--- config.mk ---
export PLATFORM = asap7
export DESIGN_NAME = ps2_teclado_rx
export DESIGN_NICKNAME = d
export VERILOG_FILES = /design/src/rtl/ps2_teclado_rx.sv
export SDC_FILE = /design/constraint.sdc
export NUM_CORES = 1
export LEC_CHECK = 0
export ABC_AREA = 1
export BUFFER_PORTS_ARGS = -buffer_cell BUFx2_ASAP7_75t_R
export CORE_ASPECT_RATIO = 2
export CORE_MARGIN = 1
export CORE_UTILIZATION = 25
export CORNER = TC
export CTS_CLUSTER_DIAMETER = 30
export DETAILED_ROUTE_END_ITERATION = 12
export PLACE_DENSITY_LB_ADDON = 0.08
export SLEW_MARGIN = 40
export SYNTH_ARGS = -nofsm -noshare
export SYNTH_HDL_FRONTEND = slang
export SYNTH_SLANG_ARGS = --single-unit
--- constraint.sdc ---
# times in ps, capacitances in fF
create_clock -name CLK -period 820 [get_ports CLK]
set_clock_uncertainty 15 [all_clocks]
set_input_delay 164 -clock CLK [delete_from_list [all_inputs] [get_ports CLK]]
set_output_delay 164 -clock CLK [all_outputs]
set_load 2 [all_outputs]
--- src/rtl/ps2_teclado_rx.sv ---
// PS/2 keyboard receiver.
// Turns the 11-bit device-to-host frames into scan-code bytes and keeps the
// last two accepted bytes.
// Ports:
//   CLK, RST             system clock, asynchronous active-high reset
//   PS2_CLK, PS2_DATA    raw keyboard lines (asynchronous to CLK)
//   TECLADO_REG          last accepted scan-code byte
//   TECLADO_REG_ANTERIOR byte accepted just before TECLADO_REG
//   DATO_LISTO           one-cycle pulse for each accepted byte
//   ERROR_TRAMA          one-cycle pulse for each rejected or aborted frame
module ps2_teclado_rx #(
  parameter int unsigned FILTRO_LEN     = 8,
  parameter int unsigned TIMEOUT_CICLOS = 200000
) (
  input  logic       CLK,
  input  logic       RST,
  input  logic       PS2_CLK,
  input  logic       PS2_DATA,
  output logic [7:0] TECLADO_REG,
  output logic [7:0] TECLADO_REG_ANTERIOR,
  output logic       DATO_LISTO,
  output logic       ERROR_TRAMA
);

  localparam int unsigned FW = $clog2(FILTRO_LEN + 1);
  localparam int unsigned TW = $clog2(TIMEOUT_CICLOS + 1);

  typedef enum logic [1:0] {IDLE, DATOS, PARIDAD, PARADA} estado_t;

  logic          clk_s1_q, clk_s2_q, dat_s1_q, dat_s2_q;
  logic          fclk_q, fclk_d, fclk_prev_q;
  logic [FW-1:0] filt_cnt_q, filt_cnt_d;
  estado_t       estado_q, estado_d;
  logic [7:0]    shift_q, shift_d;
  logic [2:0]    bit_cnt_q, bit_cnt_d;
  logic          paridad_q, paridad_d;
  logic [TW-1:0] to_cnt_q, to_cnt_d;
  logic [7:0]    reg_q, reg_d, ant_q, ant_d;
  logic          listo_q, listo_d, error_q, error_d;
  logic          fe, timeout_hit;

  // State register: every flop, all reset to the idle bus level / zero.
  always_ff @(posedge CLK or posedge RST) begin
    if (RST) begin
      clk_s1_q    <= 1'b1;
      clk_s2_q    <= 1'b1;
      dat_s1_q    <= 1'b1;
      dat_s2_q    <= 1'b1;
      fclk_q      <= 1'b1;
      fclk_prev_q <= 1'b1;
      filt_cnt_q  <= '0;
      estado_q    <= IDLE;
      shift_q     <= '0;
      bit_cnt_q   <= '0;
      paridad_q   <= 1'b0;
      to_cnt_q    <= '0;
      reg_q       <= '0;
      ant_q       <= '0;
      listo_q     <= 1'b0;
      error_q     <= 1'b0;
    end else begin
      clk_s1_q    <= PS2_CLK;
      clk_s2_q    <= clk_s1_q;
      dat_s1_q    <= PS2_DATA;
      dat_s2_q    <= dat_s1_q;
      fclk_q      <= fclk_d;
      fclk_prev_q <= fclk_q;
      filt_cnt_q  <= filt_cnt_d;
      estado_q    <= estado_d;
      shift_q     <= shift_d;
      bit_cnt_q   <= bit_cnt_d;
      paridad_q   <= paridad_d;
      to_cnt_q    <= to_cnt_d;
      reg_q       <= reg_d;
      ant_q       <= ant_d;
      listo_q     <= listo_d;
      error_q     <= error_d;
    end
  end

  // Glitch filter: count consecutive samples that disagree with fclk; any
  // agreeing sample restarts the count, so short glitches never pass.
  always_comb begin
    fclk_d     = fclk_q;
    filt_cnt_d = '0;
    if (clk_s2_q != fclk_q) begin
      if (filt_cnt_q == FW'(FILTRO_LEN - 1)) begin
        fclk_d = clk_s2_q;
      end else begin
        filt_cnt_d = filt_cnt_q + FW'(1);
      end
    end
  end

  assign fe = fclk_prev_q & ~fclk_q;

  // A clock fall in the same cycle takes priority over the timeout.
  assign timeout_hit = (estado_q != IDLE) && !fe &&
                       (to_cnt_q == TW'(TIMEOUT_CICLOS - 1));

  // Next-state logic.
  always_comb begin
    estado_d = estado_q;
    if (fe) begin
      case (estado_q)
        IDLE:    if (!dat_s2_q) estado_d = DATOS;
        DATOS:   if (bit_cnt_q == 3'd7) estado_d = PARIDAD;
        PARIDAD: estado_d = PARADA;
        PARADA:  estado_d = IDLE;
        default: estado_d = IDLE;
      endcase
    end else if (timeout_hit) begin
      estado_d = IDLE;
    end
  end

  // Datapath and output logic.
  always_comb begin
    shift_d   = shift_q;
    bit_cnt_d = bit_cnt_q;
    paridad_d = paridad_q;
    reg_d     = reg_q;
    ant_d     = ant_q;
    listo_d   = 1'b0;
    error_d   = 1'b0;
    to_cnt_d  = (fe || estado_q == IDLE || timeout_hit) ? '0 : to_cnt_q + TW'(1);
    if (fe) begin
      case (estado_q)
        IDLE:    bit_cnt_d = '0;
        DATOS: begin
          shift_d   = {dat_s2_q, shift_q[7:1]};
          bit_cnt_d = bit_cnt_q + 3'd1;
        end
        PARIDAD: paridad_d = dat_s2_q;
        PARADA: begin
          // Odd parity over data + parity bit, and stop bit must be high.
          if (dat_s2_q && (^{shift_q, paridad_q})) begin
            ant_d   = reg_q;
            reg_d   = shift_q;
            listo_d = 1'b1;
          end else begin
            error_d = 1'b1;
          end
        end
        default: ;
      endcase
    end else if (timeout_hit) begin
      error_d = 1'b1;
    end
  end

  assign TECLADO_REG          = reg_q;
  assign TECLADO_REG_ANTERIOR = ant_q;
  assign DATO_LISTO           = listo_q;
  assign ERROR_TRAMA          = error_q;

endmodule

==> results of run 1 <==
[cell type report]
class | instances | area [sq um]
clock buffers | 14 | 1.52
clock inverters | 1 | 0.0729
fillers | 945 | 133
inverters | 62 | 2.83
multi-input cells | 197 | 22.3
flip-flops and latches | 60 | 22.7
well taps | 144 | 4.20
tie cells | 60 | 2.62
repair buffers | 24 | 1.91
[worst reg2reg max path, stage delays in order, from the launching register on]
cell	delay [ps]
DFFASRHQNx1	75
INVx2	19
NOR2x1	41
INVx1	37
NOR2x2	54
INVx3	66
OAI21x1	28
NAND2x2	19
[registers in the layout, indices dropped and copies added (netlist names)]
name	cells
fclk_q	1
TECLADO_REG	8
dat_s1_q	1
estado_q	2
ERROR_TRAMA	1
to_cnt_q	18
shift_q	8
clk_s2_q	1
dat_s2_q	1
fclk_prev_q	1
bit_cnt_q	3
TECLADO_REG_ANTERIOR	8
DATO_LISTO	1
filt_cnt_q	4
paridad_q	1
clk_s1_q	1
[cells in the final DEF (no fill, tap or decap), drive strengths merged, types with 10 or more instances in the layout]
master,Yosys,final
INV,62,63
DFFASRHQN,60,60
AOI21,10,10
AO21,15,15
NAND2,38,38
OAI21,30,30
AND3,28,28
NOR2,25,25
TIEHI,1,60
NAND3,17,17
BUF,7,38
[power groups by stage]
stage	clock, mW	combinational, mW	sequential [mW]
floorplan	0	0.0134	0.0560
global placement	0	0.0148	0.0563
detailed placement	0	0.0150	0.0563
CTS	0.0661	0.0150	0.0548
global route	0.0685	0.0159	0.0549
finish	0.0635	0.0148	0.0548
[metal layers]
metal	share of wire	up-vias
M4	0.032	28
M3	0.62	67
M6	0	0
M7	0	-
M1	-	1155
M5	0.034	0
M2	0.31	1695
[through the flow]
stage	setup WS (ps)	power [mW]	util	hold WS (ps)	cell area (sq um)
after CTS	447	0.136	0.305	32.2	58.2
final	449	0.133	0.305	31.7	58.2
after detailed placement	447	0.0713	0.296	32.4	56.6
after floorplan	402	0.0694	-	31.6	51.4
after global routing	428	0.139	0.305	33.0	58.2
after global placement	448	0.0711	0.295	32.3	56.3
[logic make-up after synthesis]
logic type                count (synthesis)  share of synthesized area
buffers and inverters                    69                     0.0759
xor gates and xnor gates                 10                     0.0329
and+or+nand+nor                         129                      0.295
AOI/OAI and AO/OA                        58                      0.129
DFF                                      60                      0.466
other                                     1                   0.000896
[worst paths after layout]
| check | startpoint | endpoint | slack, ps | cells past startpoint |
|---|---|---|---|---|
| worst min-delay path | dat_s1_q | dat_s2_q | 32 | 1 |
| worst max register to register | fclk_q | TECLADO_REG_ANTERIOR[5] | 449 | 7 |
| min in group asynchronous | RST | TECLADO_REG_ANTERIOR[4] | 116 | 2 |
| max in group asynchronous | RST | dat_s2_q | 557 | 3 |
| worst min register to register | dat_s1_q | dat_s2_q | 32 | 1 |
| worst max-delay path | fclk_q | TECLADO_REG_ANTERIOR[5] | 449 | 7 |
==> flow_metrics.env, run 1 <==
export IMPL_ant_nets=0
export IMPL_clkPwrFrac=0.477
export IMPL_wl_m2_microns=294
export IMPL_rsz0062_at_grt="false"
export IMPL_cts_setup_buffers=0
export IMPL_syn_instance_count=327
export IMPL_grt_max_degree=45
export IMPL_crit_type="flop to flop"
export IMPL_cp_slowest_cell="DFFASRHQNx1"
export IMPL_crit_arrival_ps=400
export IMPL_synth_area_top_cells="DFFASRHQNx1 (47%), OAI21x1 (7.2%), NAND3x1 (5.6%), INVx1 (5.1%), NAND2x1 (4.8%)"
export IMPL_clock_latency_ps=62
export IMPL_setup_viol=0
export IMPL_ys_seq_elements=60
export IMPL_yosysTopAreaCell="DFFASRHQNx1"
export IMPL_cp_num_buf_inv=3
export IMPL_cap_violations=0
export IMPL_cts_tree="built"
export IMPL_p_per_area_nw_per_um2=2290
export IMPL_grt_busiest_layer="M3"
export IMPL_numCtsBuffers=9
export IMPL_stdcell_count=562
export IMPL_async_flop_share=1.00
export IMPL_viasPerCell=5.24
export IMPL_num_vias=2945
export IMPL_grt_pass1_wl_microns=1520
export IMPL_dr_wl_m4_microns=31
export IMPL_track_usage=0.0489
export IMPL_internal_power_mw=0.0894
export IMPL_cp_top_family="buffers and inverters"
export IMPL_wl_m3_microns=598
export IMPL_relSlewSlack=0.451
export IMPL_nets=418
export IMPL_first_global_vias=2902
export IMPL_max_stage_delay_ps=75
export IMPL_dp_cells=547
export IMPL_path_cells="INVx2, NOR2x1, INVx1, NOR2x2, INVx3, OAI21x1, NAND2x2"
export IMPL_required_ps=848
export IMPL_wl_microns=957
export IMPL_tightest_slew_ps=176
export IMPL_switching_share=0.328
export IMPL_drc_errors=0
export IMPL_worstPathMaxFanout=19
export IMPL_grt_overflow_total=0
export IMPL_layout_drive_gt1_share=0.203
export IMPL_clk_pin_slew_ps=21
export IMPL_grt_use_m3=0.119
export IMPL_use_m2=0.0803
export IMPL_drtIter0Drc=36
export IMPL_fin_crit_ps=371
export IMPL_synth_common_cells="DFFASRHQNx1 (60), INVx1 (57), OAI21x1 (30)"
export IMPL_fin_tns_setup_ps=0
export IMPL_hp_class="flop to flop"
export IMPL_synth_top_flop_cell="DFFASRHQNx1"
export IMPL_worst_setup_path_end_kind="flop"
export IMPL_rows=72
export IMPL_dpl_hpwl_microns=727
export IMPL_seq_area_frac_synth=0.466
export IMPL_ys_types=32
export IMPL_cts_resized=0
export IMPL_use_m4=0.0116
export IMPL_hold_violations=0
export IMPL_outcome="finished, final reports clean"
export IMPL_die_w_microns=11.9
export IMPL_antenna_cells=0
export IMPL_synth_top_area_share=0.466
export IMPL_portBuffers=21
export IMPL_wl_per_cell_microns=1.70
export IMPL_synth_area_sq_um=48.8
export IMPL_num_io_pins=22
export IMPL_cts_hold_buffers_added=0
export IMPL_die_y_microns=21.8
export IMPL_core_area_sq_um=191
export IMPL_power_leakage_nw=39.6
export IMPL_ys_warn_count=1
export IMPL_start_util=0.255
export IMPL_finalWeightedCongestion=0.513
export IMPL_firstDrtPassIters=2
export IMPL_root_buffer="BUFx4"
export IMPL_fin_crit_sh=0.453
export IMPL_power_frac_comb=0.111
export IMPL_ir_drop_uv=588
export IMPL_yosys_cell_count_top_type="DFFASRHQNx1"
export IMPL_die_area_sq_um=258
export IMPL_htree_levels=3
export IMPL_cts_sinks=60
export IMPL_p_switching_mw=0.0436
export IMPL_syn_area_per_cell_sq_um=0.149
export IMPL_fmaxAchievable_ghz=2.69
export IMPL_start_kind="flop"
export IMPL_drv_slew=0
export IMPL_syn2layout_area_growth_pct=19.3
export IMPL_clockBufferDepth=2
export IMPL_seqPwrFrac=0.412
(Power assumes the default switching activity.)
==> run 2: changes to the inputs <==
clock period = 320 ps   (was 820 ps; I/O delays follow)
==> run 2 against run 1 <==
Cell count rose by 3.2%. Setup slack worse by 430 ps. Critical endpoint is now TECLADO_REG_ANTERIOR[4]. Critical path type unchanged. Count of clock-buffer cells in the layout unchanged.
==> flow_metrics.env, run 2 (synthesized netlist as in run 1, its figures left out) <==
export IMPL_cap_violations=0
export IMPL_core_area_sq_um=191
export IMPL_numCtsBuffers=9
export IMPL_first_global_vias=2964
export IMPL_start_util=0.255
export IMPL_ir_drop_uv=1750
export IMPL_hp_class="primary input to asynchronous set/reset pin"
export IMPL_viasPerCell=5.20
export IMPL_hold_violations=0
export IMPL_relSlewSlack=0.478
export IMPL_tightest_slew_ps=167
export IMPL_crit_top_cell="NAND3x1"
export IMPL_nets=435
export IMPL_antenna_cells=0
export IMPL_root_buffer="BUFx4"
export IMPL_power_leakage_nw=43.0
export IMPL_wl_microns=913
export IMPL_drtIter0Drc=44
export IMPL_cts_tree="built"
export IMPL_final_core_util=0.314
export IMPL_die_y_microns=21.8
export IMPL_mostFrequentLayoutCells="DFFASRHQNx1 (60), TIEHIx1 (60), INVx1 (56), OAI21x1 (30), NAND2x1 (27)"
export IMPL_clock_latency_ps=63
export IMPL_clockBufferDepth=2
export IMPL_outcome="finished, final reports clean"
export IMPL_grt_overflow_total=0
export IMPL_r2r_slack_ps=15
export IMPL_fin_ws_ps=15.2
export IMPL_fin_tns_setup_ps=0
export IMPL_fin_crit_ps=305
export IMPL_num_vias=3016
export IMPL_dp_slack_ps=-1.77
export IMPL_die_area_sq_um=258
export IMPL_start_kind="flop"
export IMPL_die_w_microns=11.9
export IMPL_dpl_hpwl_microns=703
export IMPL_worst_hold_slack_ps=14.0
export IMPL_finalWeightedCongestion=0.502
export IMPL_firstDrtPassIters=2
export IMPL_setup_viol=0
export IMPL_grt_pass1_wl_microns=1480
export IMPL_rows=72
export IMPL_htree_levels=3
export IMPL_drv_slew=0
export IMPL_worst_setup_path_end_kind="flop"
export IMPL_max_stage_delay_ps=66
export IMPL_crit_arrival_ps=334
export IMPL_required_ps=349
export IMPL_fmaxAchievable_ghz=3.28
export IMPL_layout_drive_gt1_share=0.236
export IMPL_worstPathMaxFanout=16
export IMPL_fin_crit_sh=0.952
export IMPL_track_usage=0.0469
export IMPL_fillers=949
export IMPL_drc_errors=0
export IMPL_largest_register="to_cnt_q"
export IMPL_portBuffers=21
export IMPL_crit_type="flop to flop"
export IMPL_rsz0062_at_grt="false"
export IMPL_syn2layout_area_growth_pct=22.9
export IMPL_p_per_area_nw_per_um2=6180
export IMPL_wl_per_cell_microns=1.57
export IMPL_clk_pin_slew_ps=21
export IMPL_num_io_pins=22
export IMPL_power_mw=0.371
export IMPL_largest_reg_flops=18
export IMPL_cts_sinks=60
export IMPL_grt_max_degree=33
export IMPL_ant_nets=0
export IMPL_cp_slowest_cell="DFFASRHQNx1"
export IMPL_path_cells="XOR2x2, XNOR2x2, INVx2, NAND3x1, AOI21x1, BUFx6f, NAND3x1, NAND2x2"
run 2: changes by cell type in the layout (fill, tap and decap cells not counted), sizes merged:
| cell | previous run | this run |
|---|---|---|
| BUF | 38 | 55 |
| INV | 63 | 64 |
run 2: critical path: cells and delay by family (launching register included):
kind / cells / cell delay, ps
compound gates: 1 / 16
xor+xnor: 2 / 85
buf+inv: 2 / 46
flops: 1 / 66
simple gates: 3 / 47
run 2: final timing paths:
kind | to | start | cells past startpoint
max | TECLADO_REG_ANTERIOR[4] | shift_q[4] | 8
min | filt_cnt_q[0] | RST | 2
max reg2reg | TECLADO_REG_ANTERIOR[4] | shift_q[4] | 8
min reg2reg | dat_s2_q | dat_s1_q | 1
max in group asynchronous | DATO_LISTO | RST | 3
min in group CLK | clk_s1_q | PS2_CLK | 3
run 2: metrics by stage:
step / std cells / cell area (sq um)
floorplan: 386 / 51.4
global placement: 558 / 57.6
detailed placement: 558 / 57.6
CTS: 578 / 59.8
global route: 580 / 60.0
finish: 580 / 60.0
run 2: layout make-up:
cell class | instances | area, sq um | area share
Sequential cell | 60 | 22.7 | 0.379
Multi-Input combinational cell | 197 | 22.3 | 0.372
Tap cell | 144 | 4.20 | 0.0700
Timing Repair Buffer | 41 | 3.40 | 0.0566
Inverter | 62 | 2.81 | 0.0469
Tie cell | 60 | 2.62 | 0.0437
Clock buffer | 14 | 1.75 | 0.0292
Clock inverter | 2 | 0.160 | 0.00267
run 2: timing repair:
action	in CTS	in global routing
endpoints found under the setup margin	0	6
hold buffers	4	0
hold endpoints to repair	2	0
setup buffers	0	2
resized for setup	0	0
run 2: metal layers:
| layer | track usage | part of all wire | vias to the layer above | routed length (microns) |
|---|---|---|---|---|
| M7 | 0 | 0 | - | 0 |
| M6 | 0 | 0 | 0 | 0 |
| M5 | 0.0212 | 0.033 | 0 | 30 |
| M4 | 0.0105 | 0.025 | 26 | 23 |
| M3 | 0.114 | 0.63 | 61 | 572 |
| M2 | 0.0775 | 0.31 | 1739 | 287 |
| M1 | - | - | 1190 | - |
run 2: report_power, final:
group / switching (mW) / total [mW] / internal (mW)
registers: 0.00555 / 0.139 / 0.134
logic: 0.0288 / 0.0440 / 0.0152
clock network: 0.0844 / 0.187 / 0.103
==> run 3: changes to the inputs <==
CORE_UTILIZATION = 55   (was 25)
==> run 3 against run 2 <==
Maximum frequency up 0.99%. Sequential share of layout area up 1.0 points. Register-to-register slack better by 3 ps. First-iteration DRC count down 36%. Die area down 49%. Sequential power about the same. Clock power down 5%. Via count down 0.99%. Total power down 2.9%.
==> flow_metrics.env, run 3 (synthesized netlist as in run 1, its figures left out) <==
export IMPL_clk_pin_slew_ps=19
export IMPL_timing_rr_start="to_cnt_q[0]"
export IMPL_start_kind="flop"
export IMPL_cts_resized=0
export IMPL_worstPathMaxFanout=9
export IMPL_htree_levels=3
export IMPL_fillers=467
export IMPL_mostFrequentLayoutCells="DFFASRHQNx1 (60), TIEHIx1 (60), INVx1 (56), OAI21x1 (30), BUFx2 (28)"
export IMPL_required_ps=348
export IMPL_power_leakage_nw=42.5
export IMPL_hold_end="clk_s1_q"
export IMPL_finalWeightedCongestion=0.532
export IMPL_crit_arrival_ps=329
export IMPL_fin_crit_sh=0.943
export IMPL_num_vias=2986
export IMPL_p_per_area_nw_per_um2=6160
export IMPL_fmaxAchievable_ghz=3.31
export IMPL_drv_slew=0
export IMPL_track_usage=0.0737
export IMPL_setup_viol=0
export IMPL_syn2layout_area_growth_pct=19.7
export IMPL_num_io_pins=22
export IMPL_grt_pass1_wl_microns=1260
export IMPL_crit_type="flop to flop"
export IMPL_die_w_microns=8.66
export IMPL_first_global_vias=2827
export IMPL_wl_microns=720
export IMPL_stdcell_count=529
export IMPL_cts_tree="built"
export IMPL_grt_max_degree=27
export IMPL_rsz0062_at_grt="false"
export IMPL_drc_errors=0
export IMPL_regToRegEndpoint="to_cnt_q[16]"
export IMPL_dr_wl_m4_microns=43
export IMPL_worst_hold_slack_ps=6.13
export IMPL_tightest_slew_ps=72.3
export IMPL_rows=49
export IMPL_drtIter0Drc=28
export IMPL_ir_drop_uv=1840
export IMPL_clock_latency_ps=61
export IMPL_die_y_microns=15.3
export IMPL_start_util=0.560
export IMPL_grt_overflow_total=0
export IMPL_antenna_cells=0
export IMPL_worst_setup_path_end_kind="flop"
export IMPL_min_from="PS2_CLK"
export IMPL_root_buffer="BUFx4"
export IMPL_dp_cells=505
export IMPL_holdPathStages=2
export IMPL_r2r_slack_ps=18
export IMPL_largest_reg_flops=18
export IMPL_clockBufferDepth=2
export IMPL_hp_class="primary input to flop"
export IMPL_cts_sinks=60
export IMPL_portBuffers=21
export IMPL_firstDrtPassIters=2
export IMPL_ant_nets=0
export IMPL_nets=430
export IMPL_numCtsBuffers=9
export IMPL_outcome="finished, final reports clean"
export IMPL_viasPerCell=5.64
export IMPL_wl_m2_microns=267
export IMPL_die_area_sq_um=133
export IMPL_hold_violations=0
export IMPL_reg2reg_depth=10
export IMPL_wl_m3_microns=387
export IMPL_fin_crit_ps=302
export IMPL_largest_register="to_cnt_q"
export IMPL_dpl_hpwl_microns=534
export IMPL_relSlewSlack=0.774
export IMPL_layout_drive_gt1_share=0.227
export IMPL_wl_per_cell_microns=1.36
export IMPL_cap_violations=0
export IMPL_core_area_sq_um=87.2
[run 3: changes by cell type in the layout (fill, tap and decap cells not counted)]
cell | before | now
BUFx6f | 3 | 5
BUFx3 | 13 | 5
BUFx2 | 26 | 28
BUFx8 | 2 | 3
INVx4 | 1 | 0
INVx3 | 2 | 1
[run 3: worst max path at each step]
stage,start,to,slack (ps),cells after the start
2_1_floorplan,RST,clk_s1_q,2,1
3_3_place_gp,to_cnt_q[0],to_cnt_q[6],-0.7,9
3_5_place_dp,to_cnt_q[0],to_cnt_q[6],-12,9
4_1_cts,to_cnt_q[0],to_cnt_q[16],12,10
5_1_grt,to_cnt_q[0],to_cnt_q[16],6,10
6_report,to_cnt_q[0],to_cnt_q[16],18,10
[run 3: power by group]
part | switching, mW | internal (mW) | leakage (nW) | total [mW]
registers | 0.00654 | 0.134 | 8.62 | 0.141
clock network | 0.0738 | 0.103 | 2.30 | 0.177
logic | 0.0273 | 0.0148 | 31.5 | 0.0421
[run 3: final cells by class]
cell class | count | area, sq um | share of cell area
Sequential cell | 60 | 22.7 | 0.389
Multi-Input combinational cell | 197 | 22.3 | 0.382
Timing Repair Buffer | 36 | 3.19 | 0.0547
Tap cell | 98 | 2.86 | 0.0489
Inverter | 62 | 2.81 | 0.0482
Tie cell | 60 | 2.62 | 0.0449
Clock buffer | 16 | 1.87 | 0.0320
[run 3: layer usage]
layer,share of wire,global-route usage
M2,0.37,0.158
M3,0.54,0.153
M4,0.060,0.0169
M5,0.031,0.0331
M6,0,0
M7,0,0
[run 3: what timing repair did]
item / in CTS / in global routing
setup endpoints to repair: 3 / 1
pin swaps: 0 / 1
hold buffers: 3 / 1
hold endpoints to repair: 10 / 1
setup buffers: 2 / 2
[run 3: critical path: stages (launching register included)]
cell         delay, ps
DFFASRHQNx1         69
OR2x6               32
NOR2x2              12
NAND2x2             21
NOR2x2              18
NAND2x2             23
NOR2x2              20
NOR2x2              18
BUFx6f              25
OAI21x1             14
AOI21x1             14
[run 3: per-stage QoR]
| stage | instance area [sq um] | total power [mW] | setup TNS (ps) | worst slack, ps | util |
|---|---|---|---|---|---|
| finish | 58.4 | 0.360 | 0 | 18.2 | 0.670 |
| floorplan | 51.4 | 0.178 | 0 | 2.34 | - |
| detailed placement | 55.8 | 0.184 | -23.3 | -12.0 | 0.640 |
| global placement | 55.8 | 0.183 | -0.717 | -0.717 | 0.640 |
| global route | 58.4 | 0.372 | 0 | 5.52 | 0.670 |
| CTS | 58.2 | 0.362 | 0 | 11.8 | 0.667 |
